[src/rtl/cpu_pkg.sv]
// cpu_pkg: shared constants for the factorial CPU datapath.
//   - DATA_W / NREG : default datapath width and register-file depth
//   - INS_*         : ALU operation encoding on InsSel
//   - SRC_*         : write-data source codes on InMuxAdd
//   - REG_*         : fixed register roles
package cpu_pkg;

    localparam int DATA_W = 8;
    localparam int NREG   = 16;

    localparam logic [1:0] INS_NOP = 2'd0;
    localparam logic [1:0] INS_CLR = 2'd1;
    localparam logic [1:0] INS_ADD = 2'd2;
    localparam logic [1:0] INS_SUB = 2'd3;

    localparam logic [2:0] SRC_A     = 3'd0;
    localparam logic [2:0] SRC_CONST = 3'd2;
    localparam logic [2:0] SRC_ALUQ  = 3'd3;
    localparam logic [2:0] SRC_READ  = 3'd4;

    localparam logic [3:0] REG_RESULT = 4'd0;
    localparam logic [3:0] REG_OPA    = 4'd1;
    localparam logic [3:0] REG_OPB    = 4'd2;
    localparam logic [3:0] REG_ACC    = 4'd15;

endpackage

[src/rtl/cpu_regfile.sv]
// cpu_regfile: NREG x DATA_W register file, one synchronous write port,
// one asynchronous read port and fixed taps on the result/operand registers.
// Ports:
//   clk, reset_n          clock, async active-low reset (clears every entry)
//   we, wr_addr, wr_data  write port, takes effect at the rising edge
//   rd_addr, rd_data      combinational read port (pre-edge contents)
//   reg0, reg1, reg2      taps for the result and the two ALU operands
module cpu_regfile #(
    parameter int DATA_W = 8,
    parameter int NREG   = 16
) (
    input  logic              clk,
    input  logic              reset_n,
    input  logic              we,
    input  logic [3:0]        wr_addr,
    input  logic [DATA_W-1:0] wr_data,
    input  logic [3:0]        rd_addr,
    output logic [DATA_W-1:0] rd_data,
    output logic [DATA_W-1:0] reg0,
    output logic [DATA_W-1:0] reg1,
    output logic [DATA_W-1:0] reg2
);
    import cpu_pkg::*;

    logic [DATA_W-1:0] mem [NREG];

    always_ff @(posedge clk or negedge reset_n) begin
        if (!reset_n) begin
            for (int i = 0; i < NREG; i++) begin
                mem[i] <= '0;
            end
        end else if (we) begin
            mem[wr_addr] <= wr_data;
        end
    end

    assign rd_data = mem[rd_addr];
    assign reg0    = mem[REG_RESULT];
    assign reg1    = mem[REG_OPA];
    assign reg2    = mem[REG_OPB];

endmodule

[src/rtl/cpu_datapath.sv]
// cpu_datapath: datapath of the factorial CPU. Executes the control word
// presented each cycle: register file, input mux and an ALU on reg1/reg2.
// Ports:
//   clk, reset_n        clock, async active-low reset
//   A, CUconst          external operand and control-unit constant
//   InsSel              ALU op (NOP/CLR/ADD/SUB)
//   WE, RegAdd          register write enable / address
//   OutMuxAdd           register read address
//   InMuxAdd            write-data source select
//   Z, CO               combinational zero / carry flags of the live ALU output
//   Result, ResultValid reg0 contents and one-cycle pulse after reg0 is written
//   Ovf                 sticky ADD carry (only with CPU_DP_STICKY_OVF_EN)
// Build option: define CPU_DP_STICKY_OVF_EN to enable the sticky Ovf flop;
// otherwise Ovf is tied low.
module cpu_datapath #(
    parameter int DATA_W = cpu_pkg::DATA_W,
    parameter int NREG   = cpu_pkg::NREG
) (
    input  logic              clk,
    input  logic              reset_n,
    input  logic [DATA_W-1:0] A,
    input  logic [1:0]        InsSel,
    input  logic              WE,
    input  logic [3:0]        RegAdd,
    input  logic [3:0]        OutMuxAdd,
    input  logic [2:0]        InMuxAdd,
    input  logic [DATA_W-1:0] CUconst,
    output logic              Z,
    output logic              CO,
    output logic [DATA_W-1:0] Result,
    output logic              ResultValid,
    output logic              Ovf
);
    import cpu_pkg::*;

    logic [DATA_W-1:0] rd_data;
    logic [DATA_W-1:0] reg0;
    logic [DATA_W-1:0] op_a;
    logic [DATA_W-1:0] op_b;
    logic [DATA_W-1:0] wr_data;
    logic [DATA_W-1:0] alu_y;
    logic [DATA_W-1:0] alu_q;
    logic [DATA_W:0]   add_full;
    logic [DATA_W:0]   sub_full;
    logic              result_valid_q;

    cpu_regfile #(
        .DATA_W (DATA_W),
        .NREG   (NREG)
    ) u_regfile (
        .clk     (clk),
        .reset_n (reset_n),
        .we      (WE),
        .wr_addr (RegAdd),
        .wr_data (wr_data),
        .rd_addr (OutMuxAdd),
        .rd_data (rd_data),
        .reg0    (reg0),
        .reg1    (op_a),
        .reg2    (op_b)
    );

    // Both results carry an extra top bit: ADD's is the carry, SUB's is the
    // borrow, so "no borrow" (op_a >= op_b) is its inverse.
    assign add_full = {1'b0, op_a} + {1'b0, op_b};
    assign sub_full = {1'b0, op_a} - {1'b0, op_b};

    always_comb begin
        alu_y = alu_q;
        CO    = 1'b0;
        case (InsSel)
            INS_ADD: begin
                alu_y = add_full[DATA_W-1:0];
                CO    = add_full[DATA_W];
            end
            INS_SUB: begin
                alu_y = sub_full[DATA_W-1:0];
                CO    = ~sub_full[DATA_W];
            end
            default: ;
        endcase
    end

    assign Z = (alu_y == '0);

    always_comb begin
        wr_data = '0;
        case (InMuxAdd)
            SRC_A:     wr_data = A;
            SRC_CONST: wr_data = CUconst;
            SRC_ALUQ:  wr_data = alu_q;
            SRC_READ:  wr_data = rd_data;
            default:   wr_data = '0;
        endcase
    end

    always_ff @(posedge clk or negedge reset_n) begin
        if (!reset_n) begin
            alu_q <= '0;
        end else if (InsSel == INS_ADD || InsSel == INS_SUB) begin
            alu_q <= alu_y;
        end else if (InsSel == INS_CLR) begin
            alu_q <= '0;
        end
    end

    // Pulses on every reg0 write, even when the stored value does not change.
    always_ff @(posedge clk or negedge reset_n) begin
        if (!reset_n) begin
            result_valid_q <= 1'b0;
        end else begin
            result_valid_q <= WE && (RegAdd == REG_RESULT);
        end
    end

    assign Result      = reg0;
    assign ResultValid = result_valid_q;

`ifdef CPU_DP_STICKY_OVF_EN
    logic ovf_q;

    always_ff @(posedge clk or negedge reset_n) begin
        if (!reset_n) begin
            ovf_q <= 1'b0;
        end else if (InsSel == INS_ADD && add_full[DATA_W]) begin
            ovf_q <= 1'b1;
        end else if (InsSel == INS_CLR) begin
            ovf_q <= 1'b0;
        end
    end

    assign Ovf = ovf_q;
`else
    assign Ovf = 1'b0;
`endif

endmodule

[config.mk]
export PLATFORM = ihp-sg13g2
export DESIGN_NAME = cpu_datapath
export DESIGN_NICKNAME = d
export VERILOG_FILES = /design/src/rtl/cpu_pkg.sv /design/src/rtl/cpu_regfile.sv /design/src/rtl/cpu_datapath.sv
export SDC_FILE = /design/constraint.sdc
export NUM_CORES = 1
export LEC_CHECK = 0
export ABC_AREA = 1
export BUFFER_PORTS_ARGS = -buffer_cell sg13g2_buf_2
export CORE_ASPECT_RATIO = 0.9
export CORE_MARGIN = 24
export CORE_UTILIZATION = 62
export DETAILED_ROUTE_END_ITERATION = 16
export PLACE_DENSITY = 0.93
export SYNTH_ARGS = -nofsm -noshare
export SYNTH_HDL_FRONTEND = slang
export SYNTH_SLANG_ARGS = --single-unit
[constraint.sdc]
create_clock -name clk -period 1.9 [get_ports clk]
set_input_delay 0.19 -clock clk [delete_from_list [all_inputs] [get_ports clk]]
set_output_delay 0.19 -clock clk [all_outputs]
set_load 0.02 [all_outputs]
==> results of run 1 <==
==> critical path: cells and delay by family (launching register included) <==
| family | cells | cell delay (ps) |
|---|---|---|
| buffers and inverters | 3 | 300 |
| and+or+nand+nor | 13 | 1110 |
| DFF | 1 | 190 |
==> cells by family (layout without fill, tap and decap cells) <==
| kind of cell | after synthesis | count (layout) |
|---|---|---|
| compound gates | 220 | 220 |
| xor+xnor | 5 | 5 |
| buf+inv | 167 | 360 |
| flops | 137 | 137 |
| mux | 55 | 55 |
| other cells | 1 | 1 |
| simple gates | 279 | 279 |
==> Yosys cell counts (all sizes together) (3+ instances only) <==
library cell  count
nor3             15
nand2           149
a21o              9
inv              96
nand3            81
nand4             7
nor2             15
a21oi            65
dfrbpq          137
xnor2             3
buf              71
o21ai           145
nand2b            6
mux2             55
==> metal layers <==
layer   global-route usage, %  vias to the layer above  routed length (um)
Metal1                      -                     3352                   -
Metal2                   28.3                     3405               15900
Metal3                   16.5                      610               13600
Metal4                   1.27                       35                4210
Metal5                 0.0363                        -                 189
==> per-stage QoR <==
stage	utilization (%)	std cells	worst slack [ps]
floorplan	-	864	529
global placement	66.8	953	16.6
detailed placement	66.8	953	-15.1
CTS	75.3	1041	0.495
global route	75.9	1057	-383
finish	75.9	1057	-283
==> registers in the layout, summed over array words and instances, names as in the netlist <==
register	count
u_regfile.mem	104
alu_q	8
u_regfile.reg0	8
u_regfile.reg1	8
u_regfile.reg2	8
ResultValid	1
==> layout make-up <==
| type | count | area, um^2 | share of cell area (%) |
|---|---|---|---|
| Clock buffer | 49 | 1500 | 9.42 |
| Clock inverter | 9 | 49.0 | 0.307 |
| Inverter | 96 | 528 | 3.31 |
| Multi-Input combinational cell | 559 | 5450 | 34.1 |
| Sequential cell | 137 | 6720 | 42.1 |
| Tie cell | 1 | 7.26 | 0.0455 |
| Timing Repair Buffer | 206 | 1710 | 10.7 |
==> timing repair <==
item / CTS / global route
setup buffers: 30 / 16
gates cloned: 0 / 0
gates resized for setup: 7 / 3
pin swaps: 8 / 13
endpoints found under the hold margin: 0 / 0
setup endpoints to repair: 2 / 3
==> power breakdown <==
| part | total, mW | switching [mW] | internal [mW] |
|---|---|---|---|
| Combinational | 1.51 | 0.917 | 0.592 |
| Sequential | 5.03 | 0.262 | 4.77 |
| Clock | 3.62 | 1.11 | 2.51 |
| Total | 10.2 | 2.29 | 7.86 |
==> worst min-delay path by stage <==
stage / from / end / slack, ps / cells past startpoint
floorplan: u_regfile.mem[15] / u_regfile.mem[15] / 280 / 2
global placement: u_regfile.mem[78] / u_regfile.mem[78] / 290 / 2
detailed placement: u_regfile.mem[78] / u_regfile.mem[78] / 290 / 2
CTS: InsSel[1] / alu_q[0] / 40 / 3
global route: InsSel[1] / alu_q[0] / 80 / 3
finish: InsSel[1] / alu_q[0] / 90 / 3
==> cell usage in the layout, fill, tap and decap left out, drive strengths merged <==
master    n
a22oi     1
nand2   149
nand3    81
xor2      2
nand3b    1
o21ai   145
dfrbpq  137
a21o      9
nor3     15
mux2     55
nor2b     2
and2      1
buf     255
a21oi    65
tielo     1
nor2     15
nand2b    6
nand4     7
inv     105
nor4      2
xnor2     3
==> reports/metrics.yaml, run 1 <==
status: "finished with violations"
violations: "max-fanout violations, negative setup slack"
cts_hold_buffers: 0
slowest_delay_ps: 190
hold_violations: 0
place_area_mm2: 0.0140
critPathKind: "reg2out"
syn_to_final_growth_pct: 19.6
synthesis.nets: 896
cts_buffer_depth: 3
finalSetupViolations: 3
grt_overflow: 0
worstMarginPinSlew_ps: 551
critical_path_arrival_ps: 1990
via_per_inst: 7.00
num_rows: 36
dp_hpwl_um: 21500
syn_avg_cell_area_um2: 15.5
crit_fanout: 4
dr.pass1.iters: 5
chipHeight_um: 187
synth-seq-cells: 137
finalWorstSetupSlack_ps: -283
synth_comb_area_leader: "simple AND/OR/NAND/NOR gates"
path_cells: "inv_1 -> nand2_1 -> nand2_2 -> nand2_2 -> nand2_2 -> nand2_2 -> nand2_2 -> nand2_2 -> nand2_2 -> buf_1 -> nand3_1 -> nand3_1 -> nand3_1 -> nor2_2 -> nor2b_2 -> buf_8"
cpMaxStageDelayCell: "dfrbpq_2"
clockRootBuffer: "buf_8"
syn_inst: 864
antenna_found_initial: 0
clock_skew_ps: 8.29
rsz0062_at_grt: "yes"
hold_slack_ps: 93.7
drt_wl_total_um: 33800
rr_worst_depth: 23
insertion_delay_ps: 370
vias: 7402
die_x_um: 203
period_needed_ps: 2180
place.gp.congestion: 0.496
crit_start: "u_regfile.reg1[0]"
ant_nets: 0
yosys_warnings: 1
maxCapViolCount: 0
cts_buffers: 49
antenna_cells: 0
port_buffers: 42
muxShareOfSynthArea_pct: 7.47
io_pins: 44
drt-initial-drc-count: 892
slew_headroom_pct: 78.0
core_area_mm2: 0.0210
setup_tns_ps: -615
p_total_mw: 10.2
postLayoutCellArea_mm2: 0.0160
layout-drive-gt1-share_pct: 14.9
slew_violations: 0
hold_class: "in2reg"
clock_sinks: 137
yosysUniqueCellTypes: 29
drv_fanout: 1
rrSetupSlack_ps: -140
startpoint_type: "flip-flop"
synthFlopType: "dfrbpq_1"
ir_drop_uv: 20100
grt_use_total_pct: 11.2
timing.critical_path.mode_cell: "nand2_2"
htree_levels: 5
timing.rr.start: "u_regfile.reg1[2]"
die_area_mm2: 0.0379
yosys.area.top_type: "dfrbpq_1"
yosys.area_share.simple_pct: 17.5
grt_pass1_wl_um: 49100
critPathRequiredTime_ps: 1710
synth-xor-area-share_pct: 0.544
start_util_pct: 63.5
nWellTaps: 0
fillCellCount: 775
drc_errors: 0
synth_compound_area_share_pct: 15.2
ys_seq_area_share_pct: 50.3
worstReg2RegEnd: "alu_q[6]"
wl_per_cell_um: 32.0
first_global_vias: 6858
grt_start_max_net_pins: 17
synthTopCellsByArea: "dfrbpq_1 50%, o21ai_1 9.9%, mux2_1 7.5%"
clk_pin_slew_ps: 30
finalCritPeriodShare_pct: 115
fmax_ghz: 0.458
leakagePower_nw: 458
syn_area_mm2: 0.0134
fin_nets: 1082
cp-end-kind: "primary output"
cts_tree: "done"
yosysTopAreaCellShare_pct: 50.3
power_density_mw_per_mm2: 636
crit_path_end: "Z"
No activity file was read; power rests on OpenSTA's default activity.
==> inputs of run 2 (changes only) <==
MAX_ROUTING_LAYER = Metal4   (was not set)
SKIP_LAST_GASP = 1   (was not set)
clock period = 2.6 ns   (was 1.9 ns; I/O delays follow)
==> run 2 against run 1 <==
  * The run ends with max-fanout violations unresolved
  * Critical path depth is the same
  * Clock power shrank 28%
  * Sequential power shrank 27%
  * Setup slack gained 750 ps
  * Die area is the same
  * Non-clock buffer count shrank 68
  * First-iteration DRC count shrank 13%
  * Clock skew shrank 1.7 ps
  * Via count shrank 8.0%
  * Critical path type unchanged
  * Critical endpoint unchanged
==> reports/metrics.yaml, run 2 (synthesis results as in run 1) <==
timing.critical_path.mode_cell: "nand2_2"
via_per_inst: 6.89
grt_start_max_net_pins: 17
antenna_cells: 0
startpoint_type: "flip-flop"
route.metal3.wl_um: 12600
timing.rr.start: "u_regfile.mem[31]"
regMostFlops: "u_regfile.mem"
slew_violations: 0
clk_pin_slew_ps: 20
postCtsSetupBuffers: 0
drt-initial-drc-count: 778
core_area_mm2: 0.0210
maxCapViolCount: 0
ir_drop_uv: 7610
violations: "max-fanout violations"
dp_cells: 931
min_from: "InsSel[1]"
chipHeight_um: 187
crit_fanout: 4
dr.pass1.iters: 5
finalWorstSetupSlack_ps: 468
dp_slack_ps: 500
slew_headroom_pct: 71.4
cts_buffers: 49
final_common_cell: "o21ai_1"
post_cts_resized: 0
most-common-layout-cells: "145 x o21ai_1, 137 x dfrbpq_1, 128 x nand2_1, 102 x inv_1, 94 x buf_1"
grt_overflow: 0
rsz0062_at_grt: "no"
fmax_ghz: 0.469
place.gp.congestion: 0.583
leakagePower_nw: 483
status: "finished with violations"
start_util_pct: 63.5
slowest_delay_ps: 240
critical_path_arrival_ps: 1870
syn_to_final_growth_pct: 14.8
critPathKind: "reg2out"
fin_util_pct: 72.9
worstHoldPathCells: 3
num_rows: 36
cts_hold_buffers: 0
cpMaxStageDelayCell: "dfrbpq_1"
drc_errors: 0
grt_use_total_pct: 14.2
first_global_vias: 6584
rr_worst_depth: 9
hold_violations: 0
path_cells: "nand2_2 -> o21ai_1 -> nand2_2 -> nand2_2 -> nand2b_2 -> o21ai_1 -> nand2_2 -> nand2_2 -> nand2_2 -> nand3_1 -> nand2_2 -> nand2_1 -> nand3_1 -> nand2_2 -> nor2b_2 -> buf_2"
hold_class: "in2reg"
drv_fanout: 1
wl_per_cell_um: 29.8
port_buffers: 42
htree_levels: 5
rrSetupSlack_ps: 960
drt_wl_total_um: 29400
fin_nets: 1014
worstReg2RegEnd: "u_regfile.mem[63]"
die_x_um: 203
ant_nets: 0
vias: 6810
grt_pass1_wl_um: 45900
largest_reg_flops: 104
io_pins: 44
clock_skew_ps: 6.62
worstMarginPinSlew_ps: 717
clockRootBuffer: "buf_8"
period_needed_ps: 2130
finalSetupViolations: 0
dp_hpwl_um: 21000
hold_slack_ps: 121
metal2_length_um: 14400
min_to: "alu_q[0]"
insertion_delay_ps: 370
cts_buffer_depth: 3
layout-drive-gt1-share_pct: 12.1
antenna_found_initial: 0
cp-end-kind: "primary output"
cts_tree: "done"
critPathRequiredTime_ps: 2340
finalCritPeriodShare_pct: 82.0
setup_tns_ps: 0
layout.cells.non_filler: 989
dr_wl_metal4_um: 2400
die_area_mm2: 0.0379
clock_sinks: 137
nWellTaps: 0
power_density_mw_per_mm2: 470
==> run 2: cell types whose count changed in the layout (fill, tap and decap cells not counted) <==
cell,change
buf_1,-39
buf_2,-23
buf_4,-1
buf_8,-5
dfrbpq_1,+6
dfrbpq_2,-6
nand2_1,+2
nand2_2,-2
==> run 2: area by class of cell <==
cell class | count | area, um^2
clock buffers | 49 | 1500
multi-input cells | 559 | 5440
clock inverters | 9 | 49.0
tie cells | 1 | 7.26
fillers | 843 | 5710
inverters | 96 | 528
flip-flops and latches | 137 | 6710
repair buffers | 138 | 1080
==> run 2: through the flow <==
stage | total power [mW] | cell area [um^2]
finish | 7.20 | 15300
global route | 7.44 | 15300
CTS | 7.18 | 15300
detailed placement | 4.56 | 13800
global placement | 4.50 | 13800
floorplan | 4.28 | 13400
==> run 2: worst max-delay path, delay by kind of cell (launching register included) <==
kind | cells | cell delay [ps]
AND/OR/NAND/NOR | 13 | 900
AO/OA/AOI/OAI | 2 | 250
buffers and inverters | 1 | 90
flip-flops | 1 | 240
==> run 2: worst max-delay path by stage <==
stage / end / slack, ps / depth (start not counted) / startpoint
global placement: u_regfile.mem[47] / 560 / 11 / OutMuxAdd[2]
CTS: Z / 500 / 16 / u_regfile.reg2[0]
detailed placement: u_regfile.mem[63] / 500 / 11 / OutMuxAdd[2]
floorplan: Z / 1160 / 17 / u_regfile.reg1[1]
finish: Z / 470 / 16 / u_regfile.reg2[0]
global route: Z / 330 / 16 / u_regfile.reg2[0]
==> run 2: power by group <==
group | internal, mW | total, mW | switching [mW]
clock network | 1.83 | 2.60 | 0.772
registers | 3.48 | 3.66 | 0.178
logic | 0.367 | 0.944 | 0.577
total | 5.68 | 7.20 | 1.53
==> run 2: per-layer routing <==
layer	global-route usage [%]	vias to the layer above	part of all wire, %
Metal1	-	3225	-
Metal2	26.1	3135	49
Metal3	15.7	450	43
Metal4	0.480	0	8.2
Metal5	-	-	0
==> inputs of run 3 (changes only) <==
ABC_AREA = 0   (was 1)
CORE_UTILIZATION = 61   (was 62)
PLACE_DENSITY = 0.91   (was 0.93)
clock period = 2 ns   (was 2.6 ns; I/O delays follow)
==> run 3 against run 2 <==
  * Critical path type unchanged
  * Routed wire length is 47% higher
  * Sequential share of layout area is 1.3 points lower
  * Clock skew is 13 ps higher
  * The run ends with max-fanout violations, negative setup slack unresolved
==> reports/metrics.yaml, run 3 <==
yosysUniqueCellTypes: 42
use_metal2_pct: 34.7
syn_area_mm2: 0.0135
use_metal3_pct: 19.5
period_needed_ps: 2430
worstMarginPinSlew_ps: 771
hold_violations: 0
drv_fanout: 1
startpoint_type: "flip-flop"
grt_use_total_pct: 19.7
path_cells: "a21o_1 -> nand3_1 -> buf_2 -> nand4_1 -> buf_1 -> nand3_1 -> a221oi_1 -> or3_2 -> a21o_1 -> and4_1 -> buf_8"
critPathKind: "reg2out"
start_util_pct: 63.4
rsz0062_at_grt: "yes"
cp-end-kind: "primary output"
yosysTopAreaCellShare_pct: 49.7
die_x_um: 205
fin_util_pct: 74.4
ys_top_cells_by_count: "149 x nor2_1, 138 x a21oi_1, 137 x dfrbpq_1"
maxCapViolCount: 0
clock_sinks: 137
hold_class: "in2reg"
insertion_delay_ps: 390
nWellTaps: 0
fin_nets: 933
clockRootBuffer: "buf_8"
io_pins: 44
htree_levels: 5
clock_skew_ps: 19.6
cts_hold_buffers: 0
synth_most_common_cell: "nor2_1"
drt_wl_total_um: 43400
dp_hpwl_um: 22400
ant_nets: 0
critical_path_arrival_ps: 2230
final_common_cell: "nor2_1"
cpMaxStageDelayCell: "a221oi_1"
grt_pass1_wl_um: 61300
synthesis.nets: 783
ir_drop_uv: 8880
port_buffers: 42
num_rows: 36
yosys.area.top_type: "dfrbpq_1"
grt_overflow: 0
most-common-layout-cells: "147 x nor2_1, 137 x a21oi_1, 130 x dfrbpq_1, 109 x buf_1, 58 x buf_2"
yosys_warnings: 1
syn_inst: 751
finalWorstSetupSlack_ps: -432
syn_to_final_growth_pct: 17.3
cts_buffer_depth: 3
leakagePower_nw: 500
slew_headroom_pct: 69.2
regMostFlops: "u_regfile.mem"
ys_seq_area_share_pct: 49.7
fmax_ghz: 0.411
slowest_delay_ps: 260
synth-seq-cells: 137
cp.buffers_inverters: 3
layout-drive-gt1-share_pct: 16.9
syn_avg_cell_area_um2: 18.0
timing.rr.start: "u_regfile.reg1[1]"
metal4_usage_pct: 4.82
vias: 8072
status: "finished with violations"
grt_most_used_layer: "Metal2"
grt_start_max_net_pins: 17
wl_per_cell_um: 47.8
critPathRequiredTime_ps: 1800
postLayoutCellArea_mm2: 0.0158
dr.pass1.iters: 12
min_from: "RegAdd[2]"
synthTopCellsByArea: "dfrbpq_1 50%, mux4_1 11%, a21oi_1 9.3%"
via_per_inst: 8.89
place.gp.congestion: 0.708
drt-initial-drc-count: 1498
clk_pin_slew_ps: 30
die_area_mm2: 0.0388
cts_tree: "done"
crit_fanout: 6
drc_errors: 0
violations: "max-fanout violations, negative setup slack"
largest_reg_flops: 104
finalSetupViolations: 2
finalCritPeriodShare_pct: 122
power_density_mw_per_mm2: 675
antenna_cells: 0
chipHeight_um: 189
crit_start: "u_regfile.reg2[0]"
antenna_found_initial: 0
slew_violations: 0
cts_buffers: 49
synthFlopType: "dfrbpq_1"
core_area_mm2: 0.0213
place_area_mm2: 0.0140
first_global_vias: 7379
crit_family: "simple AND/OR/NAND/NOR gates"
## run 3: final timing paths
check	cells after the start	slack, ps	end
worst max-delay path	11	-430	Z
worst min-delay path	4	220	u_regfile.mem[87]
worst max register to register	9	180	u_regfile.mem[1]
worst min register to register	2	300	u_regfile.mem[16]
max in group asynchronous	3	1120	u_regfile.reg0[4]
min in group asynchronous	2	270	u_regfile.mem[28]
## run 3: per-layer routing
metal | part of all wire [%] | wire (um) | up-vias
Metal4 | 21 | 9230 | 0
Metal3 | 39 | 17000 | 1199
Metal1 | - | - | 3116
Metal2 | 40 | 17100 | 3757
Metal5 | 0 | 0 | -
## run 3: metrics by stage
step,setup TNS [ps],setup WS (ps),power (mW),std cells,hold slack (ps)
floorplan,0,405,6.07,751,262
global placement,0,229,6.43,821,272
detailed placement,0,159,6.57,821,281
CTS,-155,-128,10.2,896,119
global route,-805,-462,10.9,908,210
finish,-709,-432,10.7,908,220
## run 3: layout make-up
class	count	area, um^2
Multi-Input combinational cell	522	6010
Clock inverter	9	49.0
Tie cell	1	7.26
Clock buffer	49	1500
Fill cell	705	5450
Inverter	17	99.8
Timing Repair Buffer	173	1440
Sequential cell	137	6720
## run 3: what timing repair did
item                                   4_1_cts  5_1_grt
setup buffers                               17       15
endpoints found under the hold margin        0        0
pin swaps                                   16        8
setup endpoints to repair                    2        2
gates resized for setup                     24        1
## run 3: worst min-delay path, cell delays in order
cell and delay, ps:
buf_2 100, nand3b_1 80, nor2_1 70, a21oi_1 80
## run 3: cell families after synthesis
kind of cell | after synthesis | synth area share (%)
AO/OA/AOI/OAI | 199 | 14.4
XOR/XNOR | 8 | 0.860
buffers and inverters | 91 | 6.10
flip-flops | 137 | 49.7
multiplexers | 51 | 12.8
other | 1 | 0.0537
AND/OR/NAND/NOR | 264 | 16.1
## run 3: power by group
group	internal, mW	total (mW)	switching [mW]
Combinational	0.832	2.12	1.28
Sequential	4.59	5.06	0.471
Clock	2.39	3.52	1.13
